This design was run with modified .lib files in place of the original ASAP7 PDK's. Gate delays, capacitances and power were changed (see the excerpt below), so these are not the results of the original ASAP7. The PDK's .lef, .gds and wire RC files are unchanged.

**src/rtl/stud_audio_fifo_if.sv**
```systemverilog
// Handshake bundle between the PCM sample source and the modulator-side FIFO.
// Optional port underrun_cnt_o exists only when STUD_AUDIO_FIFO_UNDERRUN_CNT_EN is defined.
interface stud_audio_fifo_if #(
  parameter int AUDIO_WIDTH = 16,
  parameter int ADDR_WIDTH  = 4
);
  logic signed [AUDIO_WIDTH-1:0] wr_data_i;
  logic                          wr_valid_i;
  logic                          wr_ready_o;
  logic                          rd_strobe_i;
  logic signed [AUDIO_WIDTH-1:0] audio_o;
  logic [ADDR_WIDTH:0]           level_o;
  logic                          empty_o;
  logic                          full_o;
  logic                          low_o;
  logic                          underrun_o;
  logic                          clr_underrun_i;
`ifdef STUD_AUDIO_FIFO_UNDERRUN_CNT_EN
  logic [7:0]                    underrun_cnt_o;
`endif

  modport slave (
`ifdef STUD_AUDIO_FIFO_UNDERRUN_CNT_EN
    output underrun_cnt_o,
`endif
    input  wr_data_i, wr_valid_i, rd_strobe_i, clr_underrun_i,
    output wr_ready_o, audio_o, level_o, empty_o, full_o, low_o, underrun_o
  );

  modport master (
`ifdef STUD_AUDIO_FIFO_UNDERRUN_CNT_EN
    input  underrun_cnt_o,
`endif
    output wr_data_i, wr_valid_i, rd_strobe_i, clr_underrun_i,
    input  wr_ready_o, audio_o, level_o, empty_o, full_o, low_o, underrun_o
  );
endinterface

```
**src/rtl/stud_audio_fifo.sv**
```systemverilog
// Sample FIFO feeding the delta-sigma modulator: valid/ready writes, strobe-driven registered reads.
// Define STUD_AUDIO_FIFO_UNDERRUN_CNT_EN to add the saturating underrun event counter.
module stud_audio_fifo #(
  parameter int AUDIO_WIDTH = 16,
  parameter int ADDR_WIDTH  = 4,
  parameter int LOW_THRESH  = 4
) (
  input logic              clk_i,
  input logic              rst_i,
  stud_audio_fifo_if.slave bus
);
  localparam int DEPTH = 1 << ADDR_WIDTH;
  localparam logic [ADDR_WIDTH:0] LVL_FULL = (ADDR_WIDTH+1)'(DEPTH);
  localparam logic [ADDR_WIDTH:0] LVL_LOW  = (ADDR_WIDTH+1)'(LOW_THRESH);

  logic signed [AUDIO_WIDTH-1:0] r_mem [DEPTH];
  logic [ADDR_WIDTH-1:0]         r_wr_ptr;
  logic [ADDR_WIDTH-1:0]         r_rd_ptr;
  logic [ADDR_WIDTH:0]           r_level;
  logic signed [AUDIO_WIDTH-1:0] r_audio;
  logic                          r_underrun;

  logic w_empty;
  logic w_full;
  logic w_wr_en;
  logic w_rd_en;
  logic w_urun_ev;

  assign w_empty   = (r_level == '0);
  assign w_full    = (r_level == LVL_FULL);
  assign w_wr_en   = bus.wr_valid_i & ~w_full;
  assign w_rd_en   = bus.rd_strobe_i & ~w_empty;
  // A strobe on an empty FIFO is an underrun even if a write lands the same edge: no bypass.
  assign w_urun_ev = bus.rd_strobe_i & w_empty;

  assign bus.wr_ready_o = ~w_full;
  assign bus.empty_o    = w_empty;
  assign bus.full_o     = w_full;
  assign bus.low_o      = (r_level < LVL_LOW);
  assign bus.level_o    = r_level;
  assign bus.audio_o    = r_audio;
  assign bus.underrun_o = r_underrun;

  always_ff @(posedge clk_i) begin
    if (w_wr_en) r_mem[r_wr_ptr] <= bus.wr_data_i;
  end

  always_ff @(posedge clk_i or posedge rst_i) begin
    if (rst_i) begin
      r_wr_ptr   <= '0;
      r_rd_ptr   <= '0;
      r_level    <= '0;
      r_audio    <= '0;
      r_underrun <= 1'b0;
    end else begin
      if (w_wr_en) r_wr_ptr <= r_wr_ptr + 1'b1;
      if (w_rd_en) begin
        r_audio  <= r_mem[r_rd_ptr];
        r_rd_ptr <= r_rd_ptr + 1'b1;
      end
      case ({w_wr_en, w_rd_en})
        2'b10:   r_level <= r_level + 1'b1;
        2'b01:   r_level <= r_level - 1'b1;
        default: r_level <= r_level;
      endcase
      r_underrun <= w_urun_ev | (r_underrun & ~bus.clr_underrun_i);
    end
  end

`ifdef STUD_AUDIO_FIFO_UNDERRUN_CNT_EN
  // Clear restarts counting, so a coincident event leaves the count at one.
  function automatic logic [7:0] cnt_next(input logic [7:0] cnt, input logic ev, input logic clr);
    logic [7:0] base;
    base = clr ? 8'd0 : cnt;
    if (ev && base != 8'hFF) return base + 8'd1;
    return base;
  endfunction

  logic [7:0] r_urun_cnt;

  always_ff @(posedge clk_i or posedge rst_i) begin
    if (rst_i) r_urun_cnt <= '0;
    else       r_urun_cnt <= cnt_next(r_urun_cnt, w_urun_ev, bus.clr_underrun_i);
  end

  assign bus.underrun_cnt_o = r_urun_cnt;
`endif
endmodule

```
**src/flat_wrapper.sv**
```systemverilog
// flat-port wrapper written by rule: the top's interface ports become plain ports
module stud_audio_fifo_flat 
#(
  parameter int AUDIO_WIDTH = 16,
  parameter int ADDR_WIDTH  = 4,
  parameter int LOW_THRESH  = 4
)
  (clk_i, rst_i, bus_wr_data_i, bus_wr_valid_i, bus_rd_strobe_i, bus_clr_underrun_i, bus_wr_ready_o, bus_audio_o, bus_level_o, bus_empty_o, bus_full_o, bus_low_o, bus_underrun_o);
  stud_audio_fifo_if #(.AUDIO_WIDTH(AUDIO_WIDTH), .ADDR_WIDTH(ADDR_WIDTH)) bus_i ();
  input logic clk_i;
  input logic rst_i;
  input wire logic [$bits(bus_i.wr_data_i)-1:0] bus_wr_data_i;
  input wire logic [$bits(bus_i.wr_valid_i)-1:0] bus_wr_valid_i;
  input wire logic [$bits(bus_i.rd_strobe_i)-1:0] bus_rd_strobe_i;
  input wire logic [$bits(bus_i.clr_underrun_i)-1:0] bus_clr_underrun_i;
  output wire logic [$bits(bus_i.wr_ready_o)-1:0] bus_wr_ready_o;
  output wire logic [$bits(bus_i.audio_o)-1:0] bus_audio_o;
  output wire logic [$bits(bus_i.level_o)-1:0] bus_level_o;
  output wire logic [$bits(bus_i.empty_o)-1:0] bus_empty_o;
  output wire logic [$bits(bus_i.full_o)-1:0] bus_full_o;
  output wire logic [$bits(bus_i.low_o)-1:0] bus_low_o;
  output wire logic [$bits(bus_i.underrun_o)-1:0] bus_underrun_o;
  assign bus_i.wr_data_i = bus_wr_data_i;
  assign bus_i.wr_valid_i = bus_wr_valid_i;
  assign bus_i.rd_strobe_i = bus_rd_strobe_i;
  assign bus_i.clr_underrun_i = bus_clr_underrun_i;
  assign bus_wr_ready_o = bus_i.wr_ready_o;
  assign bus_audio_o = bus_i.audio_o;
  assign bus_level_o = bus_i.level_o;
  assign bus_empty_o = bus_i.empty_o;
  assign bus_full_o = bus_i.full_o;
  assign bus_low_o = bus_i.low_o;
  assign bus_underrun_o = bus_i.underrun_o;
  stud_audio_fifo #(.AUDIO_WIDTH(AUDIO_WIDTH), .ADDR_WIDTH(ADDR_WIDTH), .LOW_THRESH(LOW_THRESH)) u_core (.clk_i(clk_i), .rst_i(rst_i), .bus(bus_i));
endmodule
```
**config.mk**
```make
export PLATFORM = asap7
export DESIGN_NAME = stud_audio_fifo_flat
export DESIGN_NICKNAME = d
export VERILOG_FILES = /design/src/rtl/stud_audio_fifo_if.sv /design/src/rtl/stud_audio_fifo.sv /design/src/flat_wrapper.sv
export SDC_FILE = /design/constraint.sdc
export NUM_CORES = 1
export LEC_CHECK = 0
export BUFFER_PORTS_ARGS = -buffer_cell BUFx4_ASAP7_75t_R
export CAP_MARGIN = 25
export CORE_UTILIZATION = 55
export CORNER = WC
export CTS_CLUSTER_SIZE = 10
export DETAILED_ROUTE_END_ITERATION = 8
export GPL_TIMING_DRIVEN = 0
export PLACE_DENSITY = 0.74
export SLEW_MARGIN = 15
export SYNTH_ARGS = -nofsm -noshare
export SYNTH_HDL_FRONTEND = slang
export SYNTH_SLANG_ARGS = --single-unit
export WC_NLDM_LIB_FILES = /design/modified/asap7sc7p5t_AO_RVT_SS_nldm_211120.lib /design/modified/asap7sc7p5t_INVBUF_RVT_SS_nldm_220122.lib /design/modified/asap7sc7p5t_OA_RVT_SS_nldm_211120.lib /design/modified/asap7sc7p5t_SIMPLE_RVT_SS_nldm_211120.lib /design/modified/asap7sc7p5t_SEQ_RVT_SS_nldm_220123.lib
```
**constraint.sdc**
```tcl
# times in ps, capacitances in fF
create_clock -name clk_i -period 550 [get_ports clk_i]
set_input_delay 27.5 -clock clk_i [delete_from_list [all_inputs] [get_ports clk_i]]
set_output_delay 27.5 -clock clk_i [all_outputs]
set_load 0.5 [all_outputs]
```
**asap7_excerpts/config.mk**
```make
# Some lines of asap7/config.mk
# A value set with ?= is a default, which the design's own settings replace.
export DONT_USE_CELLS          = *x1p*_ASAP7* *xp*_ASAP7*
export DONT_USE_CELLS          += SDF* ICG*
export IO_PLACER_H             ?= M4
export IO_PLACER_V             ?= M5
export PLACE_DENSITY ?= 0.60
export MIN_ROUTING_LAYER       ?= M2
export MIN_CLK_ROUTING_LAYER   ?= M4
export MAX_ROUTING_LAYER       ?= M7
```
**asap7_excerpts/tech.lef**
```lef
# Some lines of asap7/lef/asap7_tech_1x_201209.lef
LAYER M1
  TYPE ROUTING ;
  DIRECTION VERTICAL ;
  PITCH 0.036 ;
  WIDTH 0.018 ;
END M1
LAYER M2
  TYPE ROUTING ;
  DIRECTION HORIZONTAL ;
  WIDTH 0.018 ;
  PITCH 0.045 0.036 ;
END M2
LAYER M3
  TYPE ROUTING ;
  DIRECTION VERTICAL ;
  PITCH 0.036 ;
  WIDTH 0.018 ;
END M3
LAYER M4
  TYPE ROUTING ;
  DIRECTION HORIZONTAL ;
  PITCH 0.048 ;
  WIDTH 0.024 ;
END M4
LAYER M5
  TYPE ROUTING ;
  DIRECTION VERTICAL ;
  PITCH 0.048 ;
  WIDTH 0.024 ;
END M5
LAYER M6
  TYPE ROUTING ;
  DIRECTION HORIZONTAL ;
  PITCH 0.064 ;
  WIDTH 0.032 ;
END M6
LAYER M7
  TYPE ROUTING ;
  DIRECTION VERTICAL ;
  PITCH 0.064 ;
  WIDTH 0.032 ;
  TYPE ROUTING ;
  DIRECTION VERTICAL ;
END M7
# Some lines of asap7/lef/asap7sc7p5t_28_R_1x_220121a.lef
SITE asap7sc7p5t
  CLASS CORE ;
  SIZE 0.054 BY 0.270 ;
END asap7sc7p5t
```
**asap7_excerpts/setRC.tcl**
```tcl
# Some lines of asap7/setRC.tcl
# Resistance in kohm and capacitance in fF, per um of wire. Final timing uses extracted values instead.
set_layer_rc -layer M2 -resistance 4.62311E-02 -capacitance 1.84542E-01
set_layer_rc -layer M3 -resistance 3.63251E-02 -capacitance 1.53955E-01
set_layer_rc -layer M4 -resistance 2.03083E-02 -capacitance 1.89434E-01
set_layer_rc -layer M5 -resistance 1.93005E-02 -capacitance 1.71593E-01
set_layer_rc -layer M6 -resistance 1.18619E-02 -capacitance 1.76146E-01
set_layer_rc -layer M7 -resistance 1.25311E-02 -capacitance 1.47030E-01
set_wire_rc -signal -resistance 3.23151E-02 -capacitance 1.73323E-01
set_wire_rc -clock -resistance 5.13971E-02 -capacitance 1.44549E-01
```
**asap7_excerpts/modified/cells.lib**
```liberty
/* Modified .lib (not the original ASAP7 values) */
/* An excerpt, not the whole library; the values are the modified ones that the flow read. Cells:
   for some kinds of gate, the type with the most instances after synthesis (run 1). It also covers
   part of the worst setup path after synthesis (run 1). Some of that path's arcs have their delay
   table, with only the index points near the path's slews and loads. Of an arc's conditions, only
   those that set its delay on the path are kept. The other tables are samples, cut to their first
   index points. All files have the units and conditions of the first. Everything else is left out.
   */
/* /design/modified/asap7sc7p5t_AO_RVT_SS_nldm_211120.lib (modified) */
library (asap7sc7p5t_AO_RVT_SS_nldm_211120) {
  delay_model : table_lookup;
  capacitive_load_unit (1,ff);
  leakage_power_unit : "1pW";
  time_unit : "1ps";
  voltage_unit : "1V";
  nom_voltage : 0.63;
  lu_table_template (delay_template_7x7_x1) {
    variable_1 : input_net_transition;
    variable_2 : total_output_net_capacitance;
  }
  power_lut_template (power_template_7x7_x1) {
    variable_1 : input_transition_time;
    variable_2 : total_output_net_capacitance;
  }
  cell (AO21x1_ASAP7_75t_R) {
    area : 0.08748;
    leakage_power () {
      value : 1212.63;
    }
    pin (Y) {
      direction : output;
      function : "(A1 * A2) + (B)";
      timing () {
        related_pin : "A1";
        timing_sense : positive_unate;
        timing_type : combinational;
        cell_rise (delay_template_7x7_x1) {
          index_1 ("5, 10, 20");
          index_2 ("0.72, 1.44, 2.88");
          values ( \
            "14.9635, 18.1477, 24.0141", \
            "15.7293, 18.9153, 24.7809", \
            "17.2103, 20.3755, 26.2431" \
          );
        }
      }
      internal_power () {
        related_pin : "B";
        when : "(!A1 * !A2)";
        rise_power (power_template_7x7_x1) {
          index_1 ("5, 10");
          index_2 ("0.72, 1.44");
          values ( \
            "0.0899985, 0.0929508", \
            "0.0873915, 0.0904581" \
          );
        }
      }
    }
    pin (A1) {
      direction : input;
      capacitance : 0.452765;
    }
    pin (A2) {
      direction : input;
      capacitance : 0.464862;
    }
    pin (B) {
      direction : input;
      capacitance : 0.465644;
    }
  }
}
/* /design/modified/asap7sc7p5t_INVBUF_RVT_SS_nldm_220122.lib (modified) */
library (asap7sc7p5t_INVBUF_RVT_SS_nldm_211120) {
  lu_table_template (delay_template_7x7_x1) {
    variable_1 : input_net_transition;
    variable_2 : total_output_net_capacitance;
  }
  cell (BUFx2_ASAP7_75t_R) {
    area : 0.0729;
    leakage_power () {
      value : 2112.21;
    }
    pin (Y) {
      direction : output;
      function : "A";
      timing () {
        related_pin : "A";
        timing_sense : positive_unate;
        timing_type : combinational;
        cell_rise (delay_template_7x7_x1) {
          index_1 ("5, 10");
          index_2 ("1.44, 2.88");
          values ( \
            "12.4476, 15.1494", \
            "13.4151, 16.1291" \
          );
        }
      }
    }
    pin (A) {
      direction : input;
      capacitance : 0.42546;
    }
  }
  cell (INVx1_ASAP7_75t_R) {
    area : 0.04374;
    leakage_power () {
      value : 898.091;
    }
    pin (Y) {
      direction : output;
      function : "!A";
      timing () {
        related_pin : "A";
        timing_sense : negative_unate;
        timing_type : combinational;
        cell_fall (delay_template_7x7_x1) {
          index_1 ("10, 20, 40, 80");
          index_2 ("0.72, 1.44, 2.88, 5.76");
          values ( \
            "8.93427, 11.9927, 18.2551, 30.6241", \
            "11.856, 15.3642, 21.5902, 34.0152", \
            "15.987, 20.9448, 28.4125, 40.8265", \
            "21.5599, 28.7069, 39.1847, 54.5962" \
          );
        }
      }
    }
    pin (A) {
      direction : input;
      capacitance : 0.463013;
    }
  }
}
/* /design/modified/asap7sc7p5t_OA_RVT_SS_nldm_211120.lib (modified) */
library (asap7sc7p5t_OA_RVT_SS_nldm_211120) {
  lu_table_template (delay_template_7x7_x1) {
    variable_1 : input_net_transition;
    variable_2 : total_output_net_capacitance;
  }
  cell (OA211x2_ASAP7_75t_R) {
    area : 0.11664;
    leakage_power () {
      value : 3658.89;
    }
    pin (Y) {
      direction : output;
      function : "(A1 * B * C) + (A2 * B * C)";
      timing () {
        related_pin : "A1";
        timing_sense : positive_unate;
        timing_type : combinational;
        cell_rise (delay_template_7x7_x1) {
          index_1 ("5, 10");
          index_2 ("1.44, 2.88, 5.76");
          values ( \
            "31.7805, 37.2611, 46.4351", \
            "32.946, 38.4131, 47.5983" \
          );
        }
      }
    }
    pin (A1) {
      direction : input;
      capacitance : 0.552072;
    }
    pin (A2) {
      direction : input;
      capacitance : 0.587312;
    }
    pin (B) {
      direction : input;
      capacitance : 0.445229;
    }
    pin (C) {
      direction : input;
      capacitance : 0.45769;
    }
  }
}
/* /design/modified/asap7sc7p5t_SIMPLE_RVT_SS_nldm_211120.lib (modified) */
library (asap7sc7p5t_SIMPLE_RVT_SS_nldm_211120) {
  lu_table_template (delay_template_7x7_x1) {
    variable_1 : input_net_transition;
    variable_2 : total_output_net_capacitance;
  }
  power_lut_template (power_template_7x7_x1) {
    variable_1 : input_transition_time;
    variable_2 : total_output_net_capacitance;
  }
  cell (AND2x2_ASAP7_75t_R) {
    area : 0.08748;
    leakage_power () {
      value : 2552.06;
    }
    pin (Y) {
      direction : output;
      function : "(A * B)";
    }
    pin (A) {
      direction : input;
      capacitance : 0.528045;
    }
    pin (B) {
      direction : input;
      capacitance : 0.578658;
    }
  }
  cell (AND4x2_ASAP7_75t_R) {
    area : 0.11664;
    pin (Y) {
      direction : output;
      function : "(A * B * C * D)";
      timing () {
        related_pin : "D";
        timing_sense : positive_unate;
        timing_type : combinational;
        cell_rise (delay_template_7x7_x1) {
          index_1 ("40, 80, 160");
          index_2 ("5.76, 11.52");
          values ( \
            "61.7568, 78.042", \
            "66.5175, 82.7896", \
            "74.3599, 90.9819" \
          );
        }
      }
    }
    pin (A) {
      direction : input;
      capacitance : 0.651263;
    }
    pin (B) {
      direction : input;
      capacitance : 0.601971;
    }
    pin (C) {
      direction : input;
      capacitance : 0.597689;
    }
    pin (D) {
      direction : input;
      capacitance : 0.618543;
    }
  }
  cell (FAx1_ASAP7_75t_R) {
    area : 0.20412;
    leakage_power () {
      value : 3822.51;
    }
    pin (CON) {
      direction : output;
      function : "(!A * !B) + (!A * !CI) + (!B * !CI)";
      timing () {
        related_pin : "B";
        timing_sense : negative_unate;
        timing_type : combinational;
        when : "(!A * CI)";
        cell_rise (delay_template_7x7_x1) {
          index_1 ("10, 20, 40");
          index_2 ("1.44, 2.88");
          values ( \
            "21.4754, 30.9527", \
            "22.8697, 32.5291", \
            "25.9256, 35.4499" \
          );
        }
      }
    }
    pin (SN) {
      direction : output;
      function : "(A * B * !CI) + (A * !B * CI) + (!A * B * CI) + (!A * !B * !CI)";
    }
    pin (A) {
      direction : input;
      capacitance : 1.58053;
    }
    pin (B) {
      direction : input;
      capacitance : 1.72938;
    }
    pin (CI) {
      direction : input;
      capacitance : 1.31233;
    }
  }
  cell (NAND2x1_ASAP7_75t_R) {
    area : 0.08748;
    leakage_power () {
      value : 815.92;
    }
    pin (Y) {
      direction : output;
      function : "(!A) + (!B)";
    }
    pin (A) {
      direction : input;
      capacitance : 0.860156;
    }
    pin (B) {
      direction : input;
      capacitance : 0.859733;
    }
  }
  cell (NAND2x2_ASAP7_75t_R) {
    area : 0.1458;
    pin (Y) {
      direction : output;
      function : "(!A) + (!B)";
      timing () {
        related_pin : "B";
        timing_sense : negative_unate;
        timing_type : combinational;
        cell_fall (delay_template_7x7_x1) {
          index_1 ("20, 40, 80");
          index_2 ("1.44, 2.88, 5.76");
          values ( \
            "12.3233, 15.5738, 21.2722", \
            "15.8343, 20.3468, 27.3617", \
            "20.281, 26.5201, 36.1167" \
          );
        }
      }
    }
    pin (A) {
      direction : input;
      capacitance : 1.66583;
    }
    pin (B) {
      direction : input;
      capacitance : 1.77718;
    }
  }
  cell (NOR2x1_ASAP7_75t_R) {
    area : 0.08748;
    leakage_power () {
      value : 2150.52;
    }
    pin (Y) {
      direction : output;
      function : "(!A * !B)";
      timing () {
        related_pin : "A";
        timing_sense : negative_unate;
        timing_type : combinational;
        cell_rise (delay_template_7x7_x1) {
          index_1 ("5, 10, 20");
          index_2 ("0.72, 1.44, 2.88");
          values ( \
            "7.94848, 10.599, 15.8423", \
            "8.87878, 11.549, 16.8138", \
            "10.4893, 13.1794, 18.4763" \
          );
        }
      }
      internal_power () {
        related_pin : "B";
        rise_power (power_template_7x7_x1) {
          index_1 ("5, 10, 20");
          index_2 ("0.72, 1.44, 2.88");
          values ( \
            "0.191597, 0.194386, 0.195917", \
            "0.18646, 0.189805, 0.192603", \
            "0.182316, 0.185037, 0.189215" \
          );
        }
      }
    }
    pin (A) {
      direction : input;
      capacitance : 0.874391;
    }
    pin (B) {
      direction : input;
      capacitance : 0.888758;
    }
  }
  cell (OR4x1_ASAP7_75t_R) {
    area : 0.10206;
    leakage_power () {
      value : 1601.07;
    }
    pin (Y) {
      direction : output;
      function : "(A) + (B) + (C) + (D)";
      timing () {
        related_pin : "C";
        timing_sense : positive_unate;
        timing_type : combinational;
        cell_fall (delay_template_7x7_x1) {
          index_1 ("10, 20");
          index_2 ("0.72, 1.44");
          values ( \
            "40.3505, 44.8336", \
            "41.6774, 46.1554" \
          );
        }
      }
    }
    pin (A) {
      direction : input;
      capacitance : 0.664786;
    }
    pin (B) {
      direction : input;
      capacitance : 0.611856;
    }
    pin (C) {
      direction : input;
      capacitance : 0.607024;
    }
    pin (D) {
      direction : input;
      capacitance : 0.629935;
    }
  }
  cell (TIEHIx1_ASAP7_75t_R) {
    area : 0.04374;
    leakage_power () {
      value : 1.57993;
    }
    pin (H) {
      direction : output;
      function : "1";
    }
  }
  cell (XNOR2x2_ASAP7_75t_R) {
    area : 0.16038;
    leakage_power () {
      value : 4624.74;
    }
    pin (Y) {
      direction : output;
      function : "(A * B) + (!A * !B)";
      timing () {
        related_pin : "B";
        timing_sense : negative_unate;
        timing_type : combinational;
        when : "!A";
        cell_rise (delay_template_7x7_x1) {
          index_1 ("5, 10, 20, 40");
          index_2 ("1.44, 2.88, 5.76");
          values ( \
            "25.1257, 28.2137, 33.897", \
            "25.8529, 28.943, 34.6204", \
            "27.6007, 30.6861, 36.377", \
            "30.9191, 34.0097, 39.7777" \
          );
        }
      }
    }
    pin (A) {
      direction : input;
      capacitance : 0.748819;
    }
    pin (B) {
      direction : input;
      capacitance : 0.712797;
    }
  }
}
/* /design/modified/asap7sc7p5t_SEQ_RVT_SS_nldm_220123.lib (modified) */
library (asap7sc7p5t_SEQ_RVT_SS_nldm_220123) {
  lu_table_template (delay_template_7x7) {
    variable_1 : input_net_transition;
    variable_2 : total_output_net_capacitance;
  }
  power_lut_template (passive_power_template_7x1) {
    variable_1 : input_transition_time;
  }
  cell (DFFASRHQNx1_ASAP7_75t_R) {
    area : 0.37908;
    pin (QN) {
      direction : output;
      function : "IQN";
      timing () {
        related_pin : "CLK";
        timing_sense : non_unate;
        timing_type : rising_edge;
        cell_rise (delay_template_7x7) {
          index_1 ("5, 10");
          index_2 ("1.44, 2.88, 5.76");
          values ( \
            "65.9981, 76.6493, 94.2778", \
            "67.4649, 78.113, 95.7409" \
          );
        }
      }
    }
    pin (CLK) {
      direction : input;
      capacitance : 0.438322;
    }
    pin (D) {
      direction : input;
      capacitance : 0.533089;
    }
    pin (RESETN) {
      direction : input;
      capacitance : 0.711065;
    }
    pin (SETN) {
      direction : input;
      capacitance : 1.03667;
    }
    ff (IQN,IQNN) {
      clear : "!SETN";
      clocked_on : "CLK";
      next_state : "!D";
      preset : "!RESETN";
    }
  }
  cell (DFFHQNx1_ASAP7_75t_R) {
    area : 0.2916;
    leakage_power () {
      value : 3274.17;
    }
    pin (QN) {
      direction : output;
      function : "IQN";
    }
    pin (CLK) {
      direction : input;
      capacitance : 0.451104;
      internal_power () {
        when : "(!D * !QN)";
        fall_power (passive_power_template_7x1) {
          index_1 ("5, 10");
          values ( \
            "0.496432, 0.494119" \
          );
        }
      }
    }
    pin (D) {
      direction : input;
      capacitance : 0.529973;
    }
    ff (IQN,IQNN) {
      clocked_on : "CLK";
      next_state : "!D";
    }
  }
}
```
(results with the modified .lib)
Use of the excerpt's cells after synthesis (run 1)
Cells by type: AO21x1 (number 296, area 25.894 um^2); NOR2x1 (number 261, area 22.832 um^2); DFFHQNx1 (number 256, area 74.650 um^2); BUFx2 (number 127, area 9.258 um^2); INVx1 (number 126, area 5.511 um^2); OA211x2 (number 96, area 11.197 um^2); NAND2x1 (number 91, area 7.961 um^2); AND2x2 (number 47, area 4.112 um^2); DFFASRHQNx1 (number 30, area 11.372 um^2); OR4x1 (number 20, area 2.041 um^2); XNOR2x2 (number 8, area 1.283 um^2); FAx1 (number 2, area 0.408 um^2); NAND2x2 (number 1, area 0.146 um^2); AND4x2 (number 1, area 0.117 um^2); TIEHIx1 (number 1, area 0.044 um^2); other types (17) (number 98, area 11.533 um^2); all cells (number 1461, area 188.359 um^2).

Slew, load and delay along the worst setup path after synthesis (run 1)
No wires, ideal clock.

Kind: reg2reg. Clock arrival at the launching flip-flop: 0.0 ps.

Arcs: DFFASRHQNx1 (timing arc CLK -> QN, edge in and out rise -> rise, input transition 0.0 ps, load 3.55 fF, cell delay 79.3 ps); AND4x2 (timing arc D -> Y, edge in and out rise -> rise, input transition 56.2 ps, load 6.12 fF, cell delay 64.7 ps); NAND2x2 (timing arc B -> Y, edge in and out rise -> fall, input transition 46.8 ps, load 5.20 fF, cell delay 27.4 ps); AND2x2 (timing arc A -> Y, edge in and out fall -> fall, input transition 32.3 ps, load 2.62 fF, cell delay 34.3 ps); FAx1 (timing arc CI -> CON, edge in and out fall -> rise, input transition 16.8 ps, load 1.59 fF, cell delay 21.7 ps); INVx1 (timing arc A -> Y, edge in and out rise -> fall, input transition 39.6 ps, load 1.73 fF, cell delay 22.3 ps); FAx1 (timing arc B -> CON, edge in and out fall -> rise, input transition 23.7 ps, load 2.26 fF, cell delay 28.9 ps); INVx1 (timing arc A -> Y, edge in and out rise -> fall, input transition 48.9 ps, load 0.59 fF, cell delay 16.2 ps); AND4x1 (timing arc C -> Y, edge in and out fall -> fall, input transition 16.5 ps, load 0.61 fF, cell delay 20.6 ps); OR4x1 (timing arc C -> Y, edge in and out fall -> fall, input transition 10.2 ps, load 0.64 fF, cell delay 39.9 ps); XNOR2x2 (timing arc B -> Y, edge in and out fall -> rise, input transition 15.3 ps, load 0.53 fF, cell delay 24.8 ps).

Arrival: 380.1 ps. Required time: 524.2 ps. Setup slack: 144.1 ps.

(results with the modified .lib)
==> flow_summary.json, run 1 <==
{
  "clock-sinks": 286,
  "core_area_sq_um": 339,
  "fin_area_sq_um": 210,
  "final_util": 0.620,
  "die_h_um": 20.5,
  "h-tree-depth": 2,
  "drcViolationCount": 0,
  "vdd_drop_max_v": 0.00403,
  "syn_inst": 1461,
  "powerDensity_nw_per_um2": 15700,
  "rows": 68,
  "layout_commonest_cell": "AO21x1",
  "synth.distinct_cells": 32,
  "ys_seq_area_frac": 0.457,
  "die_area_sq_um": 420,
  "placed_area_sq_um": 199,
  "cts_tree": "built",
  "drt_iter0_drc": 325,
  "avgViaCountPerCell": 7.77,
  "worstSetupPathType": "flip-flop to flip-flop",
  "top_level_ports": 47,
  "nets": 1645,
  "tightest_slew_ps": 123,
  "netlist_area_sq_um": 188,
  "cp-end-kind": "flip-flop",
  "ys_warn_count": 1,
  "worstPathArrival_ps": 482,
  "wire_per_inst_um": 2.86,
  "critPathLaunchType": "flip-flop",
  "maxSlewHeadroom": 0.616,
  "finalHoldViolations": 0,
  "crit_path_max_fanout": 8,
  "grt_pass1_vias": 12000,
  "status": "completed",
  "syn_avg_cell_area_sq_um": 0.129,
  "leakage_nw": 2530,
  "tns_ps": 0,
  "io_buffers": 46,
  "drtAntennaViolNets": 0,
  "required_ps": 592,
  "drive_above_1_share": 0.266,
  "clk_latency_ps": 65,
  "cts_setup_buffers": 0,
  "holdWs_ps": 3.55,
  "first_pass_iters": 6,
  "min_path_type": "primary input to flip-flop",
  "cts-root-buf": "BUFx4",
  "slew_violations": 0,
  "wirelength_um": 5110,
  "rsz0062_at_grt": "no",
  "setup_violations": 0,
  "cts_buffer_depth": 3,
  "fillers": 1803,
  "syn_to_final_growth_pct": 11.6,
  "drt-m2-wl_um": 1700,
  "initial_utilization": 0.556,
  "numCtsBuffers": 41,
  "ys_ff_latch": 286,
  "routed-via-count": 13900,
  "die_x_um": 20.5,
  "grt-ovfl-total": 0,
  "place_congestion": 0.654,
  "skew_ps": 4.72,
  "period_share": 0.800,
  "route.m3.wl_um": 2470,
  "cap_violations": 0,
  "hpwl_um": 3690,
  "grt_pass1_wl_um": 7250,
  "m4WireLength_um": 758,
  "layout_common_cells": "AO21x1 (296), NOR2x1 (261), DFFHQNx1 (256)",
  "antennaDiodeCount": 0,
  "fmax_mhz": 2270,
  "grt_start_max_net_pins": 19,
  "clkTransAtPathRegs_ps": 11,
  "min_period_ps": 440,
  "track_usage": 0.147
}
-- power breakdown --
part | leakage (nW) | switching (mW) | internal, mW
registers | 907 | 0.173 | 1.07
logic | 1460 | 0.600 | 0.927
clock network | 168 | 0.171 | 0.359
-- routing by layer --
layer | GRT usage | vias up | share of wire
M7 | 0.00231 | - | 0.0020
M6 | 0 | 2 | 0.00039
M5 | 0.0372 | 6 | 0.032
M4 | 0.0544 | 133 | 0.15
M3 | 0.298 | 1056 | 0.48
M2 | 0.324 | 7542 | 0.33
M1 | - | 5132 | -
-- cell type report --
cell class / instances / area [sq um] / area share
multi-input combinational: 915 / 87.0 / 0.414
clock buffer: 46 / 7.35 / 0.0350
tap: 136 / 3.97 / 0.0189
sequential: 286 / 86.0 / 0.409
tie: 30 / 1.31 / 0.00624
clock inverter: 25 / 1.21 / 0.00576
buffer: 132 / 9.70 / 0.0461
timing repair buffer: 89 / 8.02 / 0.0382
inverter: 127 / 5.63 / 0.0268
-- what timing repair did --
item                      CTS  global route
resized for setup           0             0
hold buffers               32            10
hold endpoints to repair  108            42
-- path summary, 6_finish.rpt --
path	start	to	slack [ps]	cells after the start
min in group asynchronous	rst_i	u_core.bus.audio_o[7]	10	4
max	u_core.bus.level_o[3]	u_core.bus.level_o[3]	110	10
min	bus_wr_data_i[11]	u_core.r_mem[0][11]	4	3
max reg2reg	u_core.bus.level_o[3]	u_core.bus.level_o[3]	110	10
min reg2reg	u_core.r_mem[3][5]	u_core.r_mem[3][5]	69	2
max in group asynchronous	rst_i	u_core.r_wr_ptr[2]	487	5
-- flip-flops by register name, summed over array words and instances (netlist names) --
register	count
u_core.bus.audio_o	16
u_core.r_wr_ptr	4
u_core.r_mem	256
u_core.bus.underrun_o	1
u_core.bus.level_o	5
u_core.r_rd_ptr	4
-- cells in the mapped netlist, drive strengths merged --
cell type	n	area, sq um
AOI21	1	0.117
AND4	12	1.24
DFFASRHQN	30	11.4
OAI21	9	1.05
OA211	96	11.2
OA21	5	0.510
INV	127	5.61
DFFHQN	256	74.6
AO221	16	2.33
BUF	132	9.70
NOR2	262	23.0
AND2	47	4.11
AOI22	16	2.33
AND5	8	0.933
OR3	9	0.787
AO22	1	0.131
FA	2	0.408
OAI22	1	0.146
XNOR2	8	1.28
NAND2	92	8.11
OR2	2	0.262
AND3	11	0.962
TIEHI	1	0.0437
OR4	20	2.04
XOR2	1	0.160
AO21	296	25.9
-- cell families (layout without fill, tap and decap cells) --
logic type	after synthesis	in the layout	synth area share
buffers and inverters	259	419	0.0813
other	1	30	0.000232
AO/OA/AOI/OAI	441	441	0.232
adder cells (fa/ha/maj)	2	2	0.00217
XOR/XNOR	9	9	0.00766
AND/OR/NAND/NOR	463	463	0.220
flip-flops	286	286	0.457
-- critical path, stage by stage, from the launching register on --
cell,delay [ps]
DFFASRHQNx1,89
AND4x2,69
NAND2x2,31
AND2x2,37
FAx1,25
INVx1,24
FAx1,32
INVx1,18
AND4x1,22
OR4x1,42
XNOR2x2,25
-- per-stage QoR --
| step | instances | total power, mW | setup slack, ps |
|---|---|---|---|
| CTS | 1776 | 3.28 | 111 |
| detailed placement | 1673 | 2.75 | 112 |
| finish | 1786 | 3.30 | 110 |
| global placement | 1672 | 2.74 | 120 |
| floorplan | 1490 | 2.49 | 144 |
| global route | 1786 | 3.37 | 97.5 |
No activity file was read; power rests on OpenSTA's default activity.
==> run 2: changes to the inputs <==
clock period = 440 ps   (was 550 ps; I/O delays follow)
(results with the modified .lib)
==> run 2 against run 1 <==
Sequential cell count unchanged. First-iteration DRC count down 5.2%. Critical endpoint unchanged. Wire length up 2.2%. Combinational power up 25%. Register-to-register slack worse by 92 ps. Via count up 0.63%. Global-route usage up 0.31 points. Utilization about the same. Clock-buffer cell count unchanged. Clock power up 25%. Sequential power up 25%.
==> flow_summary.json, run 2 (same netlist as run 1, synthesis figures left out) <==
{
  "status": "completed",
  "rsz0062_at_grt": "no",
  "worstPathArrival_ps": 463,
  "tightest_slew_ps": 125,
  "min_from": "bus_rd_strobe_i",
  "p_switching_mw": 1.18,
  "tns_ps": 0,
  "drcViolationCount": 0,
  "setup.worst_path.start": "u_core.bus.level_o[2]",
  "whs_path_depth": 4,
  "powerDensity_nw_per_um2": 19700,
  "r2r_cells": 10,
  "layout_commonest_cell": "AO21x1",
  "placed_area_sq_um": 199,
  "die_x_um": 20.5,
  "hpwl_um": 3690,
  "place_congestion": 0.654,
  "place_ws_ps": 2.45,
  "cp-end-kind": "flip-flop",
  "setup_violations": 0,
  "cts-root-buf": "BUFx4",
  "clk_latency_ps": 65,
  "top_register": "u_core.r_mem",
  "wirelength_um": 5220,
  "crit_buf_inv": 2,
  "pwr-share-clk": 0.160,
  "final_util": 0.620,
  "cap_violations": 0,
  "skew_ps": 4.70,
  "power.internal_mw": 2.95,
  "fin_area_sq_um": 210,
  "rows": 68,
  "fillers": 1812,
  "first_pass_iters": 4,
  "p_comb_frac": 0.464,
  "avgViaCountPerCell": 7.81,
  "critical-path-slowest-cell": "DFFASRHQNx1",
  "track_usage": 0.150,
  "crit_chain": "AND4x2, NAND2x2, AND2x2, FAx1, INVx1, FAx1, INVx1, AND4x1, OR4x1, XNOR2x2",
  "placedCellCount": 1673,
  "r2r_start": "u_core.bus.level_o[2]",
  "grt_pass1_vias": 12100,
  "min_path_type": "primary input to flip-flop",
  "clkTransAtPathRegs_ps": 11,
  "clock-sinks": 286,
  "fmax_mhz": 2370,
  "die_area_sq_um": 420,
  "vdd_drop_max_v": 0.00504,
  "worstSetupPathType": "flip-flop to flip-flop",
  "largest_reg_flops": 256,
  "leakage_nw": 2540,
  "grt-ovfl-total": 0,
  "maxSlewHeadroom": 0.608,
  "io_buffers": 46,
  "slew_violations": 0,
  "top_level_ports": 47,
  "numCtsBuffers": 41,
  "antennaDiodeCount": 0,
  "syn_to_final_growth_pct": 11.7,
  "cp_top_family": "simple AND/OR/NAND/NOR gates",
  "grt_pass1_wl_um": 7370,
  "finalHoldViolations": 0,
  "grt_start_max_net_pins": 19,
  "drive_above_1_share": 0.267,
  "wire_per_inst_um": 2.92,
  "cts_buffer_depth": 3,
  "routed-via-count": 14000,
  "cts_resized": 0,
  "layout_common_cells": "AO21x1 (296), NOR2x1 (261), DFFHQNx1 (256)",
  "worst-path-stages": 10,
  "max_stage_delay_ps": 83,
  "required_ps": 481,
  "period_share": 0.960,
  "fin_ws_ps": 17.5,
  "nets": 1646,
  "drtAntennaViolNets": 0,
  "die_h_um": 20.5,
  "switching_share": 0.286,
  "crit_path_max_fanout": 6,
  "cts_tree": "built",
  "critPathLaunchType": "flip-flop",
  "seqPwrFrac": 0.376,
  "min_period_ps": 422,
  "final_cells": 1787,
  "drt_iter0_drc": 308,
  "h-tree-depth": 2,
  "core_area_sq_um": 339,
  "initial_utilization": 0.556
}
-- run 2: area by class of cell --
cell class | count | area (sq um) | share of cell area
Buffer | 132 | 9.70 | 0.0461
Clock buffer | 46 | 7.35 | 0.0349
Clock inverter | 25 | 1.21 | 0.00575
Inverter | 127 | 5.63 | 0.0268
Multi-Input combinational cell | 915 | 87.0 | 0.414
Sequential cell | 286 | 86.0 | 0.409
Tap cell | 136 | 3.97 | 0.0189
Tie cell | 30 | 1.31 | 0.00624
Timing Repair Buffer | 90 | 8.15 | 0.0388
-- run 2: power by group through the flow --
stage	Sequential [mW]	Combinational [mW]	Clock, mW
detailed placement	1.56	1.87	0
global route	1.57	1.97	0.681
CTS	1.55	1.89	0.660
floorplan	1.54	1.57	0
global placement	1.56	1.86	0
finish	1.55	1.92	0.662
-- run 2: repair_timing --
action                     in CTS  in global routing
hold buffers                   39                  0
setup endpoints to repair       0                  1
setup buffers                   0                  4
hold endpoints to repair      108                  0
-- run 2: final timing paths --
kind / to / slack [ps]
max in group asynchronous: u_core.r_wr_ptr[2] / 385
min reg2reg: u_core.r_mem[13][14] / 70
min in group asynchronous: u_core.bus.audio_o[7] / 3
max reg2reg: u_core.bus.level_o[3] / 18
min: u_core.bus.underrun_o / 3
max: u_core.bus.level_o[3] / 18
-- run 2: worst min-delay path, delay by kind of cell --
kind | cells | cell delay, ps
AO/OA/AOI/OAI | 1 | 12
buffers and inverters | 3 | 50
-- run 2: metrics by stage --
step                hold WS (ps)  power, mW
finish                      2.96       4.13
global route               0.452       4.22
CTS                         1.42       4.10
detailed placement          31.1       3.44
global placement            30.8       3.42
floorplan                   13.9       3.11
-- run 2: layer usage --
layer | up-vias | wire length [um] | GRT usage
M2 | 7583 | 1710 | 0.328
M4 | 140 | 806 | 0.0572
M1 | 5134 | - | -
M5 | 4 | 187 | 0.0395
M7 | - | 11 | 0.00231
M3 | 1094 | 2500 | 0.305
M6 | 4 | 0 | 0
==> run 3: changes to the inputs <==
CORE_ASPECT_RATIO = 0.7   (was default)
(results with the modified .lib)
==> run 3 against run 2 <==
First-iteration DRC count rose by 26%. Largest power group unchanged. Critical endpoint unchanged. Hold slack improved by 0.11 ps. Clock skew rose by 1.6 ps. Power increased by 8.0%. Clock-buffer cell count down 2. Critical path type unchanged. Cell area grew 0.67%.
==> flow_summary.json, run 3 (same netlist as run 1, synthesis figures left out) <==
{
  "status": "completed",
  "skew_ps": 6.25,
  "drive_above_1_share": 0.257,
  "grt_pass1_vias": 11800,
  "powerDensity_nw_per_um2": 21100,
  "layout_common_cells": "AO21x1 (296), NOR2x1 (261), DFFHQNx1 (256)",
  "leakage_nw": 2640,
  "die_h_um": 17.5,
  "critPathLaunchType": "flip-flop",
  "antennaDiodeCount": 0,
  "grt-ovfl-total": 0,
  "period_share": 0.944,
  "avgViaCountPerCell": 8.08,
  "maxSlewHeadroom": 0.663,
  "r2r_cells": 10,
  "cts_tree": "built",
  "fmax_mhz": 2410,
  "cp-end-kind": "flip-flop",
  "cts_resized": 0,
  "grt_pass1_wl_um": 7170,
  "vdd_drop_max_v": 0.0122,
  "rrSetupSlack_ps": 25,
  "numCtsBuffers": 34,
  "slew_violations": 0,
  "nets": 1622,
  "io_buffers": 46,
  "holdWs_ps": 3.08,
  "max_stage_delay_ps": 83,
  "largest_reg_flops": 256,
  "layout_commonest_cell": "AO21x1",
  "die_x_um": 24.1,
  "drt_iter0_drc": 388,
  "worstPathArrival_ps": 448,
  "initial_utilization": 0.554,
  "clock-sinks": 286,
  "drtAntennaViolNets": 0,
  "crit_buf_inv": 2,
  "tightest_slew_ps": 108,
  "tns_ps": 0,
  "rows": 57,
  "track_usage": 0.142,
  "critical-path-slowest-cell": "DFFASRHQNx1",
  "hold_path_end": "u_core.r_mem[14][6]",
  "clkTransAtPathRegs_ps": 8,
  "clk_latency_ps": 58,
  "crit_path_max_fanout": 6,
  "whs_path_depth": 3,
  "setup_violations": 0,
  "first_pass_iters": 5,
  "wirelength_um": 5010,
  "die_area_sq_um": 422,
  "routed-via-count": 13900,
  "top_level_ports": 47,
  "place_congestion": 0.677,
  "syn_to_final_growth_pct": 12.4,
  "worstSetupPathType": "flip-flop to flip-flop",
  "drcViolationCount": 0,
  "required_ps": 473,
  "grt_start_max_net_pins": 21,
  "top_register": "u_core.r_mem",
  "rsz0062_at_grt": "no",
  "wire_per_inst_um": 2.91,
  "finalHoldViolations": 0,
  "cap_violations": 0,
  "r2r_start": "u_core.bus.level_o[2]",
  "min_from": "bus_wr_data_i[6]",
  "cts-root-buf": "BUFx8",
  "crit_chain": "AND4x2, NAND2x2, AND2x2, FAx1, INVx1, FAx1, INVx1, AND4x1, OR4x1, XNOR2x2",
  "min_path_type": "primary input to flip-flop",
  "min_period_ps": 415,
  "cp_top_family": "simple AND/OR/NAND/NOR gates",
  "h-tree-depth": 2,
  "cts_buffer_depth": 3,
  "core_area_sq_um": 340,
  "hpwl_um": 3630,
  "worst_r2r_endpoint": "u_core.bus.level_o[3]"
}
==> run 3: cell count changes in the layout (fill, tap and decap cells not counted), sizes merged <==
| cell | change |
|---|---|
| INV | -25 |
| BUF | -19 |
==> run 3: area by class of cell <==
class / count / area [sq um]
Tie cell: 30 / 1.31
Sequential cell: 286 / 86.0
Tap cell: 114 / 3.32
Inverter: 127 / 5.63
Timing Repair Buffer: 73 / 6.93
Multi-Input combinational cell: 915 / 87.0
Buffer: 132 / 9.70
Fill cell: 1754 / 128
Clock buffer: 44 / 11.8
==> run 3: what timing repair did <==
action | CTS | global route
hold endpoints to repair | 106 | 0
setup endpoints to repair | 0 | 1
hold buffers | 21 | 0
setup buffers | 0 | 5
==> run 3: worst max path at each step <==
stage | startpoint | end | slack [ps] | cells past startpoint
CTS | u_core.bus.level_o[3] | u_core.bus.level_o[3] | 8 | 10
floorplan | u_core.bus.level_o[3] | u_core.bus.level_o[3] | 34 | 10
detailed placement | u_core.bus.level_o[3] | u_core.bus.level_o[3] | 8 | 10
global route | u_core.bus.level_o[2] | u_core.bus.level_o[3] | 12 | 10
global placement | u_core.bus.level_o[3] | u_core.bus.level_o[3] | 14 | 10
finish | u_core.bus.level_o[2] | u_core.bus.level_o[3] | 25 | 10
==> run 3: tightest hold or removal path: stages <==
cell and delay, ps:
BUFx2 12, BUFx4 22, AO21x1 19
==> run 3: report_power, final <==
part | internal [mW] | leakage (nW) | switching [mW]
Combinational | 1.16 | 1450 | 0.752
Clock | 0.757 | 285 | 0.233
Sequential | 1.34 | 907 | 0.213
Total | 3.26 | 2640 | 1.20
==> run 3: stage by stage <==
stage / worst slack, ps / power (mW) / area, sq um / utilization / instances
floorplan: 34.1 / 3.11 / 190 / - / 1490
global placement: 14.0 / 3.42 / 198 / 0.581 / 1650
detailed placement: 8.30 / 3.43 / 198 / 0.582 / 1651
CTS: 7.57 / 4.43 / 211 / 0.622 / 1716
global route: 12.0 / 4.56 / 212 / 0.623 / 1721
finish: 24.7 / 4.46 / 212 / 0.623 / 1721
==> run 3: per-layer routing <==
layer  track usage  vias up  wire length [um]
M7               0        -                 0
M6               0        0                 9
M5          0.0219        6               109
M4          0.0730      146               896
M3           0.256     1124              2160
M2           0.348     7564              1840
M1               -     5066                 -
